Note: the PDK is modified. The flow below ran on ASAP7 with modified .lib files, in which the cells' delays, pin capacitances and power were randomly rescaled. The results are therefore not those of the original ASAP7. The other PDK files (.lef, .gds, wire RC) are unchanged.

--- src/rtl/scm_access_ctrl.sv ---
// Request-side sequencer for the latch-based memory: decodes word requests into DGWCLK/RWL strobes.
// Latency: a write takes 4 cycles, and a read gives rsp_valid 3 cycles after acceptance.
// Backpressure: req_ready is high only in IDLE; there is no response backpressure.
module scm_access_ctrl #(
    parameter int ADDR_WIDTH = 3,
    parameter int DATA_WIDTH = 8
) (
    input  logic                         clk,
    input  logic                         rst_n,
    input  logic                         req_valid,
    output logic                         req_ready,
    input  logic                         req_we,
    input  logic [ADDR_WIDTH-1:0]        req_addr,
    input  logic [DATA_WIDTH-1:0]        req_wdata,
    output logic                         rsp_valid,
    output logic [DATA_WIDTH-1:0]        rsp_rdata,
    output logic [(1<<ADDR_WIDTH)-1:0]   DGWCLK,
    output logic [(1<<ADDR_WIDTH)-1:0]   RWL,
    output logic [DATA_WIDTH-1:0]        DIN,
    input  logic [DATA_WIDTH-1:0]        DOUT
);

    localparam int DEPTH = 1 << ADDR_WIDTH;

    localparam logic [2:0] IDLE      = 3'd0;
    localparam logic [2:0] W_SETUP   = 3'd1;
    localparam logic [2:0] W_PULSE   = 3'd2;
    localparam logic [2:0] W_HOLD    = 3'd3;
    localparam logic [2:0] R_DRIVE   = 3'd4;
    localparam logic [2:0] R_CAPTURE = 3'd5;
    localparam logic [2:0] R_RESP    = 3'd6;

    logic [2:0]            state;
    logic [ADDR_WIDTH-1:0] addr_q;

    function automatic logic [DEPTH-1:0] decode(input logic [ADDR_WIDTH-1:0] a);
        logic [DEPTH-1:0] one;
        one = DEPTH'(1);
        return one << a;
    endfunction

    // Every strobe comes straight from a flop, so DGWCLK/RWL cannot glitch.
    always_ff @(posedge clk or negedge rst_n) begin
        if (!rst_n) begin
            state     <= IDLE;
            addr_q    <= '0;
            req_ready <= 1'b1;
            rsp_valid <= 1'b0;
            rsp_rdata <= '0;
            DGWCLK    <= '0;
            RWL       <= '0;
            DIN       <= '0;
        end else begin
            case (state)
                IDLE: begin
                    if (req_valid) begin
                        req_ready <= 1'b0;
                        addr_q    <= req_addr;
                        if (req_we) begin
                            state <= W_SETUP;
                            DIN   <= req_wdata;
                        end else begin
                            state <= R_DRIVE;
                            RWL   <= decode(req_addr);
                        end
                    end
                end
                W_SETUP: begin
                    state  <= W_PULSE;
                    DGWCLK <= decode(addr_q);
                end
                W_PULSE: begin
                    state  <= W_HOLD;
                    DGWCLK <= '0;
                end
                W_HOLD: begin
                    state     <= IDLE;
                    req_ready <= 1'b1;
                end
                R_DRIVE: begin
                    state <= R_CAPTURE;
                end
                // DOUT has settled for a full cycle behind the word line; sample it now.
                R_CAPTURE: begin
                    state     <= R_RESP;
                    RWL       <= '0;
                    rsp_rdata <= DOUT;
                    rsp_valid <= 1'b1;
                end
                R_RESP: begin
                    state     <= IDLE;
                    rsp_valid <= 1'b0;
                    req_ready <= 1'b1;
                end
                default: begin
                    state     <= IDLE;
                    req_ready <= 1'b1;
                    rsp_valid <= 1'b0;
                    DGWCLK    <= '0;
                    RWL       <= '0;
                end
            endcase
        end
    end

endmodule

--- config.mk ---
export PLATFORM = asap7
export DESIGN_NAME = scm_access_ctrl
export DESIGN_NICKNAME = d
export VERILOG_FILES = /design/src/rtl/scm_access_ctrl.sv
export SDC_FILE = /design/constraint.sdc
export NUM_CORES = 1
export LEC_CHECK = 0
export ABC_AREA = 1
export BC_NLDM_LIB_FILES = /design/modified/asap7sc7p5t_AO_RVT_FF_nldm_211120.lib /design/modified/asap7sc7p5t_INVBUF_RVT_FF_nldm_220122.lib /design/modified/asap7sc7p5t_OA_RVT_FF_nldm_211120.lib /design/modified/asap7sc7p5t_SIMPLE_RVT_FF_nldm_211120.lib /design/modified/asap7sc7p5t_SEQ_RVT_FF_nldm_220123.lib
export BUFFER_PORTS_ARGS = -buffer_cell BUFx2_ASAP7_75t_R
export CAP_MARGIN = 40
export CELL_PAD_IN_SITES_DETAIL_PLACEMENT = 0
export CELL_PAD_IN_SITES_GLOBAL_PLACEMENT = 2
export CORE_ASPECT_RATIO = 0.5
export CORE_MARGIN = 1
export CORE_UTILIZATION = 38
export CORNER = BC
export DETAILED_ROUTE_END_ITERATION = 8
export HOLD_SLACK_MARGIN = 2.0
export PLACE_DENSITY = 0.89
export SLEW_MARGIN = 15
export SYNTH_ARGS = -nofsm -noshare
export SYNTH_HDL_FRONTEND = slang
export SYNTH_SLANG_ARGS = --single-unit
--- constraint.sdc ---
# times in ps, capacitances in fF
create_clock -name clk -period 320 [get_ports clk]
set_input_delay 32 -clock clk [delete_from_list [all_inputs] [get_ports clk]]
set_output_delay 32 -clock clk [all_outputs]
set_load 5 [all_outputs]
--- asap7_excerpts/config.mk ---
# From asap7/config.mk (excerpt)
# The design's config.mk overrides what is set with ?=.
export DONT_USE_CELLS          = *x1p*_ASAP7* *xp*_ASAP7*
export DONT_USE_CELLS          += SDF* ICG*
export IO_PLACER_H             ?= M4
export IO_PLACER_V             ?= M5
export PLACE_DENSITY ?= 0.60
export MIN_ROUTING_LAYER       ?= M2
export MIN_CLK_ROUTING_LAYER   ?= M4
export MAX_ROUTING_LAYER       ?= M7
--- asap7_excerpts/tech.lef ---
# From asap7/lef/asap7_tech_1x_201209.lef (excerpt)
LAYER M2
  TYPE ROUTING ;
  DIRECTION HORIZONTAL ;
  WIDTH 0.018 ;
  PITCH 0.045 0.036 ;
END M2
LAYER M3
  TYPE ROUTING ;
  DIRECTION VERTICAL ;
  PITCH 0.036 ;
  WIDTH 0.018 ;
END M3
LAYER M4
  TYPE ROUTING ;
  DIRECTION HORIZONTAL ;
  PITCH 0.048 ;
  WIDTH 0.024 ;
END M4
LAYER M5
  TYPE ROUTING ;
  DIRECTION VERTICAL ;
  PITCH 0.048 ;
  WIDTH 0.024 ;
END M5
LAYER M6
  TYPE ROUTING ;
  DIRECTION HORIZONTAL ;
  PITCH 0.064 ;
  WIDTH 0.032 ;
END M6
LAYER M7
  TYPE ROUTING ;
  DIRECTION VERTICAL ;
  PITCH 0.064 ;
  WIDTH 0.032 ;
  TYPE ROUTING ;
  DIRECTION VERTICAL ;
END M7
# From asap7/lef/asap7sc7p5t_28_R_1x_220121a.lef (excerpt)
SITE asap7sc7p5t
  CLASS CORE ;
  SIZE 0.054 BY 0.270 ;
END asap7sc7p5t
--- asap7_excerpts/setRC.tcl ---
# From asap7/setRC.tcl (excerpt)
# Resistance in kohm and capacitance in fF, per um of wire. Final timing uses extracted values instead.
set_layer_rc -layer M2 -resistance 4.62311E-02 -capacitance 1.84542E-01
set_layer_rc -layer M3 -resistance 3.63251E-02 -capacitance 1.53955E-01
set_layer_rc -layer M4 -resistance 2.03083E-02 -capacitance 1.89434E-01
set_layer_rc -layer M5 -resistance 1.93005E-02 -capacitance 1.71593E-01
set_layer_rc -layer M6 -resistance 1.18619E-02 -capacitance 1.76146E-01
set_layer_rc -layer M7 -resistance 1.25311E-02 -capacitance 1.47030E-01
set_wire_rc -signal -resistance 3.23151E-02 -capacitance 1.73323E-01
set_wire_rc -clock -resistance 5.13971E-02 -capacitance 1.44549E-01
--- asap7_excerpts/modified/cells.lib ---
/* modified .lib (not the original values) */
/* An excerpt, not the whole library; the values are the modified ones that the flow read. Cells:
   for some kinds of gate, the type with the most instances after synthesis of run 1. It also covers
   part of the worst setup path after layout of run 1. Delay tables are given for some arcs of that
   path, cut to the rows and columns near its slews and loads. The other tables are samples, cut to
   their first index points. All files have the units and conditions of the first. Other cells,
   attributes and tables are omitted. */
/* /design/modified/asap7sc7p5t_AO_RVT_FF_nldm_211120.lib (modified) */
library (asap7sc7p5t_AO_RVT_FF_nldm_211120) {
  delay_model : table_lookup;
  capacitive_load_unit (1,ff);
  leakage_power_unit : "1pW";
  time_unit : "1ps";
  voltage_unit : "1V";
  nom_voltage : 0.77;
  lu_table_template (delay_template_7x7_x1) {
    variable_1 : input_net_transition;
    variable_2 : total_output_net_capacitance;
  }
  power_lut_template (power_template_7x7_x1) {
    variable_1 : input_transition_time;
    variable_2 : total_output_net_capacitance;
  }
  cell (AOI21x1_ASAP7_75t_R) {
    area : 0.11664;
    leakage_power () {
      value : 106.646;
    }
    pin (Y) {
      direction : output;
      function : "(!A1 * !B) + (!A2 * !B)";
      timing () {
        related_pin : "A2";
        timing_sense : negative_unate;
        timing_type : combinational;
        cell_rise (delay_template_7x7_x1) {
          index_1 ("10, 20, 40");
          index_2 ("0.36, 0.72, 1.44, 2.88");
          values ( \
            "5.90182, 6.66935, 8.10373, 10.9142", \
            "7.14015, 8.04422, 9.70148, 12.7398", \
            "8.93258, 10.022, 12.0297, 15.5652" \
          );
        }
      }
      internal_power () {
        related_pin : "B";
        when : "(!A1 * !A2)";
        rise_power (power_template_7x7_x1) {
          index_1 ("5, 10");
          index_2 ("0.36, 0.72, 1.44");
          values ( \
            "0.30856, 0.313103, 0.317824", \
            "0.303367, 0.305888, 0.310334" \
          );
        }
      }
    }
    pin (A1) {
      direction : input;
      capacitance : 1.05382;
      rise_capacitance : 1.03979;
      fall_capacitance : 1.05382;
    }
    pin (A2) {
      direction : input;
      capacitance : 0.926304;
      rise_capacitance : 0.925514;
      fall_capacitance : 0.926304;
    }
    pin (B) {
      direction : input;
      capacitance : 1.05538;
      rise_capacitance : 1.05538;
      fall_capacitance : 1.05326;
    }
  }
}
/* /design/modified/asap7sc7p5t_INVBUF_RVT_FF_nldm_220122.lib (modified) */
library (asap7sc7p5t_INVBUF_RVT_FF_nldm_211120) {
  lu_table_template (delay_template_7x7_x1) {
    variable_1 : input_net_transition;
    variable_2 : total_output_net_capacitance;
  }
  power_lut_template (power_template_7x7_x1) {
    variable_1 : input_transition_time;
    variable_2 : total_output_net_capacitance;
  }
  cell (BUFx3_ASAP7_75t_R) {
    area : 0.08748;
    leakage_power () {
      value : 194.393;
    }
    pin (Y) {
      direction : output;
      function : "A";
      timing () {
        related_pin : "A";
        timing_sense : positive_unate;
        timing_type : combinational;
        cell_rise (delay_template_7x7_x1) {
          index_1 ("5, 10");
          index_2 ("1.44, 2.88");
          values ( \
            "10.6712, 12.209", \
            "12.0776, 13.5954" \
          );
        }
      }
    }
    pin (A) {
      direction : input;
      capacitance : 0.499329;
      rise_capacitance : 0.499224;
      fall_capacitance : 0.499329;
    }
  }
  cell (INVx1_ASAP7_75t_R) {
    area : 0.04374;
    leakage_power () {
      value : 42.4011;
    }
    pin (Y) {
      direction : output;
      function : "!A";
      timing () {
        related_pin : "A";
        timing_sense : negative_unate;
        timing_type : combinational;
        cell_rise (delay_template_7x7_x1) {
          index_1 ("20, 40, 80, 160");
          index_2 ("1.44, 2.88, 5.76");
          values ( \
            "11.5546, 16.0743, 23.6779", \
            "15.3862, 21.4407, 30.6086", \
            "20.7902, 28.861, 41.2033", \
            "28.3053, 39.0587, 55.8996" \
          );
        }
      }
      internal_power () {
        related_pin : "A";
        rise_power (power_template_7x7_x1) {
          index_1 ("5, 10");
          index_2 ("0.72, 1.44, 2.88");
          values ( \
            "0.138941, 0.143097, 0.146506", \
            "0.133777, 0.136278, 0.138809" \
          );
        }
      }
    }
    pin (A) {
      direction : input;
      capacitance : 0.471764;
      rise_capacitance : 0.471738;
      fall_capacitance : 0.471764;
    }
  }
}
/* /design/modified/asap7sc7p5t_SIMPLE_RVT_FF_nldm_211120.lib (modified) */
library (asap7sc7p5t_SIMPLE_RVT_FF_nldm_250407) {
  lu_table_template (delay_template_7x7) {
    variable_1 : input_net_transition;
    variable_2 : total_output_net_capacitance;
  }
  cell (AND2x2_ASAP7_75t_R) {
    area : 0.08748;
    cell_leakage_power : 89.5617;
    leakage_power () {
      value : 89.5617;
    }
    pin (Y) {
      direction : output;
      function : "(A * B)";
      timing () {
        related_pin : "A";
        timing_sense : positive_unate;
        timing_type : combinational;
        cell_rise (delay_template_7x7) {
          index_1 ("5, 10, 20");
          index_2 ("1.44, 2.88, 5.76");
          values ( \
            "16.2724, 19.0587, 23.8651", \
            "17.3585, 20.1422, 24.9423", \
            "19.2969, 22.0953, 26.9096" \
          );
        }
      }
    }
    pin (A) {
      direction : input;
      capacitance : 0.390214;
      rise_capacitance : 0.390214;
      fall_capacitance : 0.382423;
    }
    pin (B) {
      direction : input;
      capacitance : 0.398138;
      rise_capacitance : 0.397536;
      fall_capacitance : 0.398138;
    }
  }
  cell (NAND2x2_ASAP7_75t_R) {
    area : 0.1458;
    pin (Y) {
      direction : output;
      function : "(!A) + (!B)";
      timing () {
        related_pin : "A";
        timing_sense : negative_unate;
        timing_type : combinational;
        cell_rise (delay_template_7x7) {
          index_1 ("40, 80");
          index_2 ("2.88, 5.76, 11.52");
          values ( \
            "18.3321, 23.3724, 31.506", \
            "24.9568, 31.5829, 42.24" \
          );
        }
      }
    }
    pin (A) {
      direction : input;
      capacitance : 1.78423;
      rise_capacitance : 1.78423;
      fall_capacitance : 1.73076;
    }
    pin (B) {
      direction : input;
      capacitance : 1.8885;
      rise_capacitance : 1.88526;
      fall_capacitance : 1.8885;
    }
  }
  cell (NAND3x1_ASAP7_75t_R) {
    area : 0.16038;
    cell_leakage_power : 161.561;
    leakage_power () {
      value : 161.561;
    }
    pin (Y) {
      direction : output;
      function : "(!A) + (!B) + (!C)";
    }
    pin (A) {
      direction : input;
      capacitance : 1.20758;
      rise_capacitance : 1.20383;
      fall_capacitance : 1.20758;
    }
    pin (B) {
      direction : input;
      capacitance : 1.17467;
      rise_capacitance : 1.17467;
      fall_capacitance : 1.13652;
    }
    pin (C) {
      direction : input;
      capacitance : 1.1334;
      rise_capacitance : 1.1334;
      fall_capacitance : 1.09115;
    }
  }
  cell (NOR2x1_ASAP7_75t_R) {
    area : 0.08748;
    cell_leakage_power : 52.2951;
    leakage_power () {
      value : 52.2951;
    }
    pin (Y) {
      direction : output;
      function : "(!A * !B)";
    }
    pin (A) {
      direction : input;
      capacitance : 0.740819;
      rise_capacitance : 0.71587;
      fall_capacitance : 0.740819;
    }
    pin (B) {
      direction : input;
      capacitance : 0.750849;
      rise_capacitance : 0.750849;
      fall_capacitance : 0.749516;
    }
  }
  cell (NOR2x2_ASAP7_75t_R) {
    area : 0.1458;
    pin (Y) {
      direction : output;
      function : "(!A * !B)";
      timing () {
        related_pin : "B";
        timing_sense : negative_unate;
        timing_type : combinational;
        cell_fall (delay_template_7x7) {
          index_1 ("20, 40");
          index_2 ("5.76, 11.52, 23.04");
          values ( \
            "17.3215, 24.9469, 39.8226", \
            "22.1462, 31.596, 46.8777" \
          );
        }
      }
    }
    pin (A) {
      direction : input;
      capacitance : 1.43365;
      rise_capacitance : 1.38637;
      fall_capacitance : 1.43365;
    }
    pin (B) {
      direction : input;
      capacitance : 1.51407;
      rise_capacitance : 1.51407;
      fall_capacitance : 1.5112;
    }
  }
  cell (NOR3x2_ASAP7_75t_R) {
    area : 0.2916;
    pin (Y) {
      direction : output;
      function : "(!A * !B * !C)";
      timing () {
        related_pin : "A";
        timing_sense : negative_unate;
        timing_type : combinational;
        cell_fall (delay_template_7x7) {
          index_1 ("20, 40");
          index_2 ("11.52, 23.04");
          values ( \
            "26.2886, 41.3151", \
            "32.9603, 48.278" \
          );
        }
      }
    }
    pin (A) {
      direction : input;
      capacitance : 1.97232;
      rise_capacitance : 1.97232;
      fall_capacitance : 1.96517;
    }
    pin (B) {
      direction : input;
      capacitance : 1.9281;
      rise_capacitance : 1.86068;
      fall_capacitance : 1.9281;
    }
    pin (C) {
      direction : input;
      capacitance : 1.78968;
      rise_capacitance : 1.71695;
      fall_capacitance : 1.78968;
    }
  }
  cell (TIEHIx1_ASAP7_75t_R) {
    area : 0.04374;
    cell_leakage_power : 1.26268;
    leakage_power () {
      value : 1.26268;
    }
    pin (H) {
      direction : output;
      function : "1";
    }
  }
  cell (XOR2x2_ASAP7_75t_R) {
    area : 0.16038;
    cell_leakage_power : 280.742;
    leakage_power () {
      value : 280.742;
    }
    pin (Y) {
      direction : output;
      function : "(A * !B) + (!A * B)";
      timing () {
        related_pin : "A";
        timing_sense : non_unate;
        timing_type : combinational;
        cell_rise (delay_template_7x7) {
          index_1 ("5, 10, 20");
          index_2 ("1.44, 2.88");
          values ( \
            "19.2461, 21.4001", \
            "20.4687, 22.6261", \
            "22.5949, 24.7541" \
          );
        }
      }
    }
    pin (A) {
      direction : input;
      capacitance : 0.677162;
      rise_capacitance : 0.624729;
      fall_capacitance : 0.677162;
    }
    pin (B) {
      direction : input;
      capacitance : 0.735583;
      rise_capacitance : 0.735583;
      fall_capacitance : 0.731136;
    }
  }
}
/* /design/modified/asap7sc7p5t_SEQ_RVT_FF_nldm_220123.lib (modified) */
library (asap7sc7p5t_SEQ_RVT_FF_nldm_220123) {
  lu_table_template (delay_template_7x7) {
    variable_1 : input_net_transition;
    variable_2 : total_output_net_capacitance;
  }
  power_lut_template (passive_power_template_7x1) {
    variable_1 : input_transition_time;
  }
  cell (DFFASRHQNx1_ASAP7_75t_R) {
    area : 0.37908;
    leakage_power () {
      value : 291.727;
    }
    pin (QN) {
      direction : output;
      function : "IQN";
      timing () {
        related_pin : "CLK";
        timing_sense : non_unate;
        timing_type : rising_edge;
        cell_fall (delay_template_7x7) {
          index_1 ("5, 10, 20, 40");
          index_2 ("5.76, 11.52");
          values ( \
            "63.7206, 81.276", \
            "65.4551, 83.0099", \
            "68.6249, 86.1766", \
            "73.3092, 90.8717" \
          );
        }
      }
    }
    pin (CLK) {
      direction : input;
      capacitance : 0.508184;
      rise_capacitance : 0.508184;
      fall_capacitance : 0.507988;
      internal_power () {
        when : "(!D * !RESETN * !SETN * !QN)";
        rise_power (passive_power_template_7x1) {
          index_1 ("5, 10");
          values ( \
            "0.317775, 0.313177" \
          );
        }
      }
    }
    pin (D) {
      direction : input;
      capacitance : 0.629663;
      rise_capacitance : 0.629663;
      fall_capacitance : 0.626716;
    }
    pin (RESETN) {
      direction : input;
      capacitance : 0.810938;
      rise_capacitance : 0.810938;
      fall_capacitance : 0.808306;
    }
    pin (SETN) {
      direction : input;
      capacitance : 1.1761;
      rise_capacitance : 1.17373;
      fall_capacitance : 1.1761;
    }
    ff (IQN,IQNN) {
      clear : "!SETN";
      clocked_on : "CLK";
      next_state : "!D";
      preset : "!RESETN";
    }
  }
}
(results with the modified .lib)
### Use of the excerpt's cells after synthesis of run 1

Instances and area:

| library cell | number | area (um2) |
|---|---|---|
| INVx1 | 58 | 2.537 |
| AOI21x1 | 47 | 5.482 |
| DFFASRHQNx1 | 40 | 15.163 |
| NOR2x1 | 20 | 1.750 |
| NAND3x1 | 8 | 1.283 |
| NOR2x2 | 4 | 0.583 |
| AND2x2 | 3 | 0.262 |
| BUFx3 | 3 | 0.262 |
| NAND2x2 | 2 | 0.292 |
| NOR3x2 | 1 | 0.292 |
| XOR2x2 | 1 | 0.160 |
| TIEHIx1 | 1 | 0.044 |
| types not in the excerpt (11) | 33 | 3.266 |
| total | 221 | 31.376 |

### Worst setup path after layout of run 1, arc by arc

With extracted wires. A load is pins plus wire; the timer also models wire resistance, so a delay can differ from the table's value at that load.

| start of the path | value |
|---|---|
| kind | register to register |
| launch clock arrival | 36.4 ps |

Arc by arc:

| library cell | arc | edges | wire delay to the input (ps) | slew at the input (ps) | load (fF) | arc delay (ps) | arrival at the output (ps) |
|---|---|---|---|---|---|---|---|
| DFFASRHQNx1 | CLK -> QN | rise -> fall | 0.0 | 16.4 | 8.31 | 75.0 | 111.4 |
| NAND2x2 | A -> Y | fall -> rise | 0.4 | 61.9 | 5.54 | 27.3 | 139.2 |
| NOR3x2 | A -> Y | rise -> fall | 0.2 | 31.2 | 14.90 | 33.4 | 172.7 |
| INVx1 | A -> Y | fall -> rise | 0.8 | 54.8 | 2.17 | 20.8 | 194.3 |
| NOR2x2 | B -> Y | rise -> fall | 0.2 | 26.0 | 8.74 | 21.8 | 216.3 |
| AOI21x1 | A2 -> Y | fall -> rise | 2.8 | 34.1 | 0.78 | 9.6 | 228.6 |

| at the end point | value |
|---|---|
| arrival time | 228.7 ps |
| data required time | 343.2 ps |
| slack | 114.5 ps |

(results with the modified .lib)
==> results.json, run 1 <==
{
  "io_pins": 57,
  "drive_gt1_frac": 0.279,
  "max_slew_margin": 0.624,
  "diodes": 0,
  "grt_max_degree": 41,
  "grt_usage": 0.0588,
  "gp_congestion": 0.514,
  "rsz0062_at_grt": "false",
  "setup_viol": 0,
  "synthSimpleGateAreaFrac": 0.167,
  "synthXorXnorAreaFrac": 0.00511,
  "final_area_sq_um": 40.1,
  "wire_per_inst_microns": 1.46,
  "ff2ff_path_depth": 5,
  "synth_compound_area_frac": 0.233,
  "fp.dieArea_sq_um": 125,
  "ys_warn_count": 1,
  "start_util": 0.395,
  "grtUsagem4": 0.0233,
  "grt.busiest_layer": "M2",
  "crit_arrival_ps": 229,
  "die_h_microns": 8.43,
  "placed_area_sq_um": 37.8,
  "synth_common_cells": "INVx1 (58), AOI21x1 (47), DFFASRHQNx1 (40)",
  "vias": 2118,
  "final.setup_skew_ps": 1.74,
  "yosysTopAreaCell": "DFFASRHQNx1",
  "routed_wl_microns": 555,
  "synth.avg_cell_area_sq_um": 0.142,
  "layout_min_cycle_time_ps": 206,
  "hold_violations": 0,
  "syn-cell-area_sq_um": 31.4,
  "first_pass_iters": 3,
  "ctsLongestPathBuffers": 2,
  "cap_violations": 0,
  "cts_inserted_buffers": 5,
  "synth_comb_area_leader": "compound AO/OA/AOI/OAI gates",
  "end_kind": "register",
  "use_m2": 0.134,
  "ys_seq_area_frac": 0.483,
  "vdd_ir_drop_max_mv": 6.36,
  "worstSetupPathType": "reg2reg",
  "leakage_nw": 24.2,
  "clkTransAtPathRegs_ps": 16,
  "ys_top_cells_by_area": "DFFASRHQNx1 (48%), AOI21x1 (17%), INVx1 (8.1%)",
  "route.detailed.drc": 0,
  "globalRoutem3Util": 0.110,
  "cp.required_ps": 343,
  "grt_pass1_vias": 2129,
  "synthDistinctLibCells": 23,
  "max_freq_ghz": 4.87,
  "drtIter0Drc": 11,
  "yosys.area.top_type_share": 0.483,
  "io_buffers": 56,
  "tightest_slew_ps": 120,
  "viasPerCell": 5.59,
  "p_per_area_mw_per_mm2": 25000,
  "grt.overflow.total": 0,
  "post-dp-hpwl_microns": 441,
  "yosysMostFrequentCell": "INVx1",
  "dominantRegCellSynth": "DFFASRHQNx1",
  "nNetsFinal": 355,
  "rows": 23,
  "cts_resized": 0,
  "ys_ff_latch": 40,
  "htreeDepth": 2,
  "ys_async_sr_fraction": 1.00,
  "totalPowerFinal_mw": 1.00,
  "flow.area_growth_from_synthesis_pct": 27.8,
  "nFillCells": 410,
  "clock_latency_ps": 37,
  "cts_tree": "done",
  "fin_setup_tns_ps": 0,
  "slew_violations": 0,
  "hp-class": "in2reg",
  "status": "complete, no violations",
  "hold_slack_ps": 6.84,
  "ant_nets": 0,
  "cts.sinks": 40,
  "fp.dieW_microns": 14.9,
  "root_buffer": "BUFx4",
  "crit_fanout": 15,
  "start_kind": "register",
  "synth-adder-area-share": 0,
  "utilization": 0.504,
  "syn_inst": 221,
  "min_period_over_period": 0.642,
  "grt_pass1_wl_microns": 962,
  "core_sq_um": 79.5,
  "hold_depth": 3
}
[worst max-delay path, stage by stage, from the launching register on]
cell and delay, ps:
DFFASRHQNx1 75, NAND2x2 27, NOR3x2 33, INVx1 21, NOR2x2 22, AOI21x1 10
[power breakdown]
group,internal (mW),leakage [nW],switching (mW)
clock,0.0685,1.46,0.0607
sequential,0.292,7.01,0.0504
combinational,0.176,15.7,0.355
total,0.537,24.2,0.466
[stage by stage]
stage,worst slack (ps),std cells
2_1_floorplan,166,260
3_3_place_gp,120,355
3_5_place_dp,116,355
4_1_cts,113,379
5_1_grt,106,379
6_report,114,379
[cell usage in the layout, fill, tap and decap left out]
cell,netlist,final
AOI22x1,1,1
INVx2,1,1
XOR2x2,1,1
AOI221x1,1,1
AO21x1,17,17
NOR2x2,4,4
INVx3,0,1
DFFASRHQNx1,40,40
NOR2x1,20,20
NOR3x1,1,1
AOI21x1,47,47
NAND3x1,8,8
INVx1,58,58
BUFx24,0,1
NAND2x2,2,2
NOR3x2,1,1
BUFx5,1,1
TIEHIx1,1,40
INVx8,1,1
NAND2x1,7,7
AND2x2,3,3
BUFx4,0,5
BUFx2,1,72
[flip-flops by register name (all words and copies together), names as in the netlist]
name / flops
DIN: 8
RWL: 8
rsp_valid: 1
state: 3
addr_q: 3
rsp_rdata: 8
DGWCLK: 8
req_ready: 1
[final timing paths]
check / startpoint / end / slack, ps
max in group asynchronous: rst_n / req_ready$_DFFE_PN1P_ / 257
hold / removal: req_addr[0] / addr_q[0]$_DFFE_PN0P_ / 7
min in group asynchronous: rst_n / DGWCLK[7]$_DFFE_PN0N_ / 11
hold reg to reg: rsp_valid$_DFFE_PN0N_ / rsp_valid$_DFFE_PN0N_ / 39
setup / recovery: state[0]$_DFFE_PN0P_ / DIN[6]$_DFFE_PN0P_ / 114
setup reg to reg: state[0]$_DFFE_PN0P_ / DIN[6]$_DFFE_PN0P_ / 114
[cell families (layout without fill, tap and decap cells)]
group | after synthesis | after routing
xor+xnor | 1 | 1
compound gates | 66 | 66
buf+inv | 67 | 140
simple gates | 46 | 46
other cells | 1 | 40
flops | 40 | 40
[what timing repair did]
action                    4_1_cts  5_1_grt
hold buffers                   16        0
setup buffers                   0        0
hold endpoints to repair       16        0
[final cells by class]
cell class | instances | area [sq um] | share of cell area
tap | 46 | 1.34 | 0.0335
timing repair buffer | 72 | 5.25 | 0.131
sequential | 40 | 15.2 | 0.378
multi-input combinational | 113 | 12.7 | 0.317
clock inverter | 1 | 0.0729 | 0.00182
inverter | 60 | 2.74 | 0.0684
clock buffer | 7 | 1.06 | 0.0265
tie | 40 | 1.75 | 0.0436
[per-layer routing]
metal / wire (microns) / up-vias
M1: - / 855
M2: 225 / 1128
M3: 255 / 98
M4: 47 / 37
M5: 28 / 0
M6: 0 / 0
M7: 0 / -
(Power assumes the default switching activity.)
==> run 2: changes to the inputs <==
Settings changed: ABC_AREA 1 to 0, CORE_UTILIZATION 38 to 31, PLACE_DENSITY 0.89 to 0.8.
Clock period 320 ps to 165 ps, I/O delays scaled along.
(results with the modified .lib)
==> results.json, run 2 <==
{
  "status": "complete, no violations",
  "max_freq_ghz": 6.30,
  "use_m2": 0.122,
  "leakage_nw": 24.1,
  "reg2reg_to": "RWL[2]$_DFFE_PN0P_",
  "crit_fanout": 8,
  "syn-cell-area_sq_um": 28.1,
  "crit_arrival_ps": 183,
  "nNetsFinal": 348,
  "route.m4.wl_microns": 35,
  "ys_ff_latch": 40,
  "drive_gt1_frac": 0.382,
  "yosys.area.top_type_share": 0.539,
  "layout_min_cycle_time_ps": 159,
  "grt_usage": 0.0538,
  "wl_m2_microns": 240,
  "syn_inst": 195,
  "routed_wl_microns": 579,
  "ff2ff_path_depth": 4,
  "core_sq_um": 86.8,
  "globalRoutem3Util": 0.0988,
  "fin_setup_tns_ps": 0,
  "root_buffer": "BUFx4",
  "rows": 24,
  "rsz0062_at_grt": "false",
  "worstReg2RegStart": "state[0]$_DFFE_PN0P_",
  "io_buffers": 56,
  "slew_violations": 0,
  "final_common_cell": "BUFx2",
  "fp.dieW_microns": 15.5,
  "first_pass_iters": 2,
  "clkTransAtPathRegs_ps": 15,
  "hold_start": "DOUT[1]",
  "cts_inserted_buffers": 5,
  "yosysTopAreaCell": "DFFASRHQNx1",
  "grt_pass1_wl_microns": 949,
  "drtIter0Drc": 57,
  "yosysMostFrequentCell": "INVx1",
  "crit_path_max_incr_delay_ps": 57,
  "path_cells": "AND4x2 -> BUFx3 -> AND2x2 -> AO21x1",
  "totalPowerFinal_mw": 1.70,
  "max_slew_margin": 0.832,
  "grt_pass1_vias": 2107,
  "synthDistinctLibCells": 27,
  "cap_violations": 0,
  "end_kind": "register",
  "ys_warn_count": 1,
  "layout_common_cells": "BUFx2 (89), INVx1 (44), DFFASRHQNx1 (40), TIEHIx1 (40), AO21x1 (27)",
  "critPathLaunch": "state[0]$_DFFE_PN0P_",
  "die_h_microns": 8.74,
  "start_kind": "register",
  "synth_common_cells": "INVx1 (44), DFFASRHQNx1 (40), AO21x1 (27)",
  "final.setup_skew_ps": 1.31,
  "min_period_over_period": 0.961,
  "hold_violations": 0,
  "grt.busiest_layer": "M2",
  "route.detailed.drc": 0,
  "dominantRegCellSynth": "DFFASRHQNx1",
  "worstSetupPathType": "reg2reg",
  "hp-class": "in2reg",
  "ys_top_cells_by_area": "DFFASRHQNx1 (54%), AO21x1 (8.4%), INVx1 (6.8%)",
  "cts_tree": "done",
  "gp_congestion": 0.539,
  "flow.area_growth_from_synthesis_pct": 35.7,
  "multi_input_area_sq_um": 9.51,
  "p_per_area_mw_per_mm2": 44500,
  "r2r_slack_ps": 6,
  "tightest_slew_ps": 53.8,
  "utilization": 0.440,
  "ctsLongestPathBuffers": 2,
  "cts.sinks": 40,
  "cp_slowest_cell": "DFFASRHQNx1",
  "whs_endpoint": "rsp_rdata[1]$_DFFE_PN0P_",
  "ys_seq_area_frac": 0.539,
  "start_util": 0.324,
  "seq_area_sq_um": 15.2,
  "cp.required_ps": 189,
  "vdd_ir_drop_max_mv": 6.91,
  "hold_slack_ps": 5.06,
  "htreeDepth": 2,
  "setup_viol": 0,
  "fp.dieArea_sq_um": 135,
  "clock_latency_ps": 36,
  "ys_async_sr_fraction": 1.00,
  "wire_per_inst_microns": 1.55,
  "ant_nets": 0,
  "hold_depth": 4,
  "synth.avg_cell_area_sq_um": 0.144,
  "post-dp-hpwl_microns": 444,
  "grt_max_degree": 18,
  "grtUsagem4": 0.0146,
  "io_pins": 57,
  "diodes": 0,
  "viasPerCell": 5.86,
  "grt.overflow.total": 0,
  "nFillCells": 445,
  "vias": 2185,
  "route.m3.wl_microns": 260
}
[run 2: stage by stage]
| stage | instance area, sq um | setup slack (ps) | instances |
|---|---|---|---|
| after global routing | 38.2 | 3.54 | 373 |
| after detailed placement | 34.8 | 8.31 | 333 |
| final | 38.2 | 6.39 | 373 |
| after CTS | 38.2 | 6.04 | 373 |
| after floorplan | 29.8 | 6.24 | 234 |
| after global placement | 34.8 | 10.9 | 333 |
[run 2: cell families (layout without fill, tap and decap cells)]
group	after synthesis	in the layout	share of synthesized area
DFF	40	40	0.539
buffers and inverters	60	151	0.121
other	1	40	0.00156
AOI/OAI and AO/OA	44	44	0.159
and+or+nand+nor	49	49	0.173
xor gates and xnor gates	1	1	0.00570
[run 2: worst max-delay path, delay by kind of cell (launching register included)]
kind                   cells  cell delay [ps]
AO/OA/AOI/OAI              1               10
buffers and inverters      1               20
flip-flops                 1               57
AND/OR/NAND/NOR            2               58
[run 2: report_power, final]
| part | switching, mW | internal (mW) |
|---|---|---|
| clock network | 0.111 | 0.117 |
| registers | 0.0747 | 0.512 |
| logic | 0.518 | 0.366 |
[run 2: layout make-up]
class | count | share of cell area
Sequential cell | 40 | 0.397
Multi-Input combinational cell | 94 | 0.249
Tap cell | 48 | 0.0367
Tie cell | 40 | 0.0458
Clock buffer | 7 | 0.0256
Timing Repair Buffer | 100 | 0.195
Inverter | 44 | 0.0504
[run 2: what timing repair did]
item,4_1_cts,5_1_grt
endpoints found under the setup margin,0,1
setup buffers,0,0
endpoints found under the hold margin,35,0
hold buffers,33,0
gates resized for setup,0,0
[run 2: worst max path at each step]
stage	to	slack (ps)	depth (start not counted)
final	RWL[2]$_DFFE_PN0P_	6	4
after global routing	DIN[3]$_DFFE_PN0P_	4	4
after CTS	DIN[3]$_DFFE_PN0P_	6	4
after detailed placement	DIN[4]$_DFFE_PN0P_	8	4
after global placement	DIN[3]$_DFFE_PN0P_	11	3
after floorplan	RWL[5]$_DFFE_PN0P_	6	4
[run 2: per-layer routing]
| metal | share of wire | up-vias |
|---|---|---|
| M5 | 0.073 | 0 |
| M1 | - | 850 |
| M7 | 0 | - |
| M3 | 0.45 | 105 |
| M4 | 0.060 | 48 |
| M6 | 0 | 0 |
| M2 | 0.41 | 1182 |
==> run 3: changes to the inputs <==
Settings changed: CORE_UTILIZATION 31 to 35, PLACE_DENSITY 0.8 to 0.85.
Clock period 165 ps to 181 ps, I/O delays scaled along.
(results with the modified .lib)
==> results.json, run 3 (synthesis results as in run 2) <==
{
  "status": "complete, no violations",
  "worstSetupPathType": "reg2reg",
  "max_freq_ghz": 6.02,
  "io_pins": 57,
  "layout_common_cells": "BUFx2 (91), INVx1 (44), DFFASRHQNx1 (40), TIEHIx1 (40), AO21x1 (27)",
  "grt_usage": 0.0615,
  "grt_pass1_vias": 2114,
  "ff2ff_path_depth": 4,
  "cts_inserted_buffers": 5,
  "fin_setup_tns_ps": 0,
  "rsz0062_at_grt": "false",
  "io_buffers": 56,
  "start_util": 0.358,
  "vdd_ir_drop_max_mv": 9.81,
  "die_h_microns": 8.34,
  "path_cells": "AND4x2 -> BUFx3 -> AND2x2 -> AO21x1",
  "setup_viol": 0,
  "cp.required_ps": 204,
  "slew_violations": 0,
  "drive_gt1_frac": 0.382,
  "hold_violations": 0,
  "grt_pass1_wl_microns": 951,
  "fp.dieW_microns": 14.7,
  "route.m3.wl_microns": 264,
  "multi_input_area_sq_um": 9.51,
  "hold_start": "DOUT[3]",
  "leakage_nw": 23.5,
  "crit_arrival_ps": 189,
  "tightest_slew_ps": 79.7,
  "postCtsSetupBuffers": 0,
  "cts_tree": "done",
  "first_pass_iters": 3,
  "clkTransAtPathRegs_ps": 15,
  "route.detailed.drc": 0,
  "htreeDepth": 2,
  "fp.dieArea_sq_um": 122,
  "post-route-worst-setup-slack_ps": 14.9,
  "nFillCells": 440,
  "root_buffer": "BUFx4",
  "flow.area_growth_from_synthesis_pct": 34.4,
  "grtUsagem4": 0.0235,
  "clock_latency_ps": 37,
  "start_kind": "register",
  "vias": 2213,
  "r2r_slack_ps": 15,
  "core_sq_um": 78.5,
  "place_ws_ps": 19.5,
  "diodes": 0,
  "seq_area_sq_um": 15.2,
  "hold_depth": 4,
  "ant_nets": 0,
  "nNetsFinal": 348,
  "path_buf_inv": 1,
  "drtIter0Drc": 43,
  "globalRoutem3Util": 0.110,
  "use_m2": 0.140,
  "place_inst": 329,
  "routed_wl_microns": 575,
  "worstReg2RegStart": "state[0]$_DFFE_PN0P_",
  "ctsLongestPathBuffers": 2,
  "reg2reg_to": "RWL[1]$_DFFE_PN0P_",
  "crit_fanout": 7,
  "rows": 23,
  "final.setup_skew_ps": 2.14,
  "gp_congestion": 0.563,
  "min_period_over_period": 0.918,
  "whs_endpoint": "rsp_rdata[3]$_DFFE_PN0P_",
  "hold_slack_ps": 7.12,
  "route.m4.wl_microns": 50,
  "end_kind": "register",
  "max_slew_margin": 0.751,
  "crit_path_max_incr_delay_ps": 62,
  "cp_slowest_cell": "DFFASRHQNx1",
  "wl_m2_microns": 222,
  "cap_violations": 0,
  "grt_max_degree": 27,
  "cts.sinks": 40,
  "grt.overflow.total": 0,
  "viasPerCell": 5.96,
  "layout_min_cycle_time_ps": 166,
  "hp-class": "in2reg",
  "final_common_cell": "BUFx2",
  "post-dp-hpwl_microns": 422,
  "wire_per_inst_microns": 1.55,
  "totalPowerFinal_mw": 1.50,
  "grt.busiest_layer": "M2",
  "stdcell_count": 371,
  "cp_top_family": "flip-flops",
  "p_per_area_mw_per_mm2": 39700
}
[run 3: cell types whose count changed in the layout (fill, tap and decap cells not counted), sizes merged]
cell  change
INV       +1
BUF       -1
[run 3: where the power goes]
group,switching (mW),total (mW),internal [mW]
logic,0.463,0.794,0.331
registers,0.0749,0.542,0.467
clock network,0.100,0.165,0.0654
total,0.638,1.50,0.863
[run 3: repair_timing]
| action | CTS | global route |
|---|---|---|
| hold buffers | 35 | 0 |
| resized for setup | 0 | 0 |
| endpoints found under the hold margin | 45 | 0 |
[run 3: how the worst max path moves through the flow]
| stage | from | to | slack, ps | depth (start not counted) |
|---|---|---|---|---|
| after CTS | state[1]$_DFFE_PN0P_ | RWL[1]$_DFFE_PN0P_ | 16 | 4 |
| final | state[0]$_DFFE_PN0P_ | RWL[1]$_DFFE_PN0P_ | 15 | 4 |
| after floorplan | state[2]$_DFFE_PN0P_ | RWL[5]$_DFFE_PN0P_ | 22 | 4 |
| after global placement | state[1]$_DFFE_PN0P_ | RWL[2]$_DFFE_PN0P_ | 22 | 4 |
| after detailed placement | state[1]$_DFFE_PN0P_ | RWL[2]$_DFFE_PN0P_ | 19 | 4 |
| after global routing | state[1]$_DFFE_PN0P_ | RWL[2]$_DFFE_PN0P_ | 11 | 4 |
[run 3: area by class of cell]
| class | count | area share |
|---|---|---|
| flip-flops and latches | 40 | 0.401 |
| multi-input cells | 94 | 0.251 |
| repair buffers | 100 | 0.196 |
| inverters | 44 | 0.0509 |
| tie cells | 40 | 0.0463 |
| well taps | 46 | 0.0355 |
| clock buffers | 6 | 0.0166 |
| clock inverters | 1 | 0.00193 |
[run 3: worst reg2reg max path, stage by stage, from the launching register on]
cell,delay [ps]
DFFASRHQNx1,62
AND4x2,41
BUFx3,19
AND2x2,19
AO21x1,11
[run 3: layer usage]
metal | vias up | share of wire
M1 | 850 | -
M2 | 1196 | 0.39
M7 | - | 0
M5 | 0 | 0.064
M6 | 0 | 0
M4 | 44 | 0.087
M3 | 123 | 0.46
[run 3: through the flow]
stage	utilization	cell area [sq um]
finish	0.482	37.8
global route	0.482	37.8
CTS	0.482	37.8
detailed placement	0.440	34.6
global placement	0.440	34.6
floorplan	-	29.8
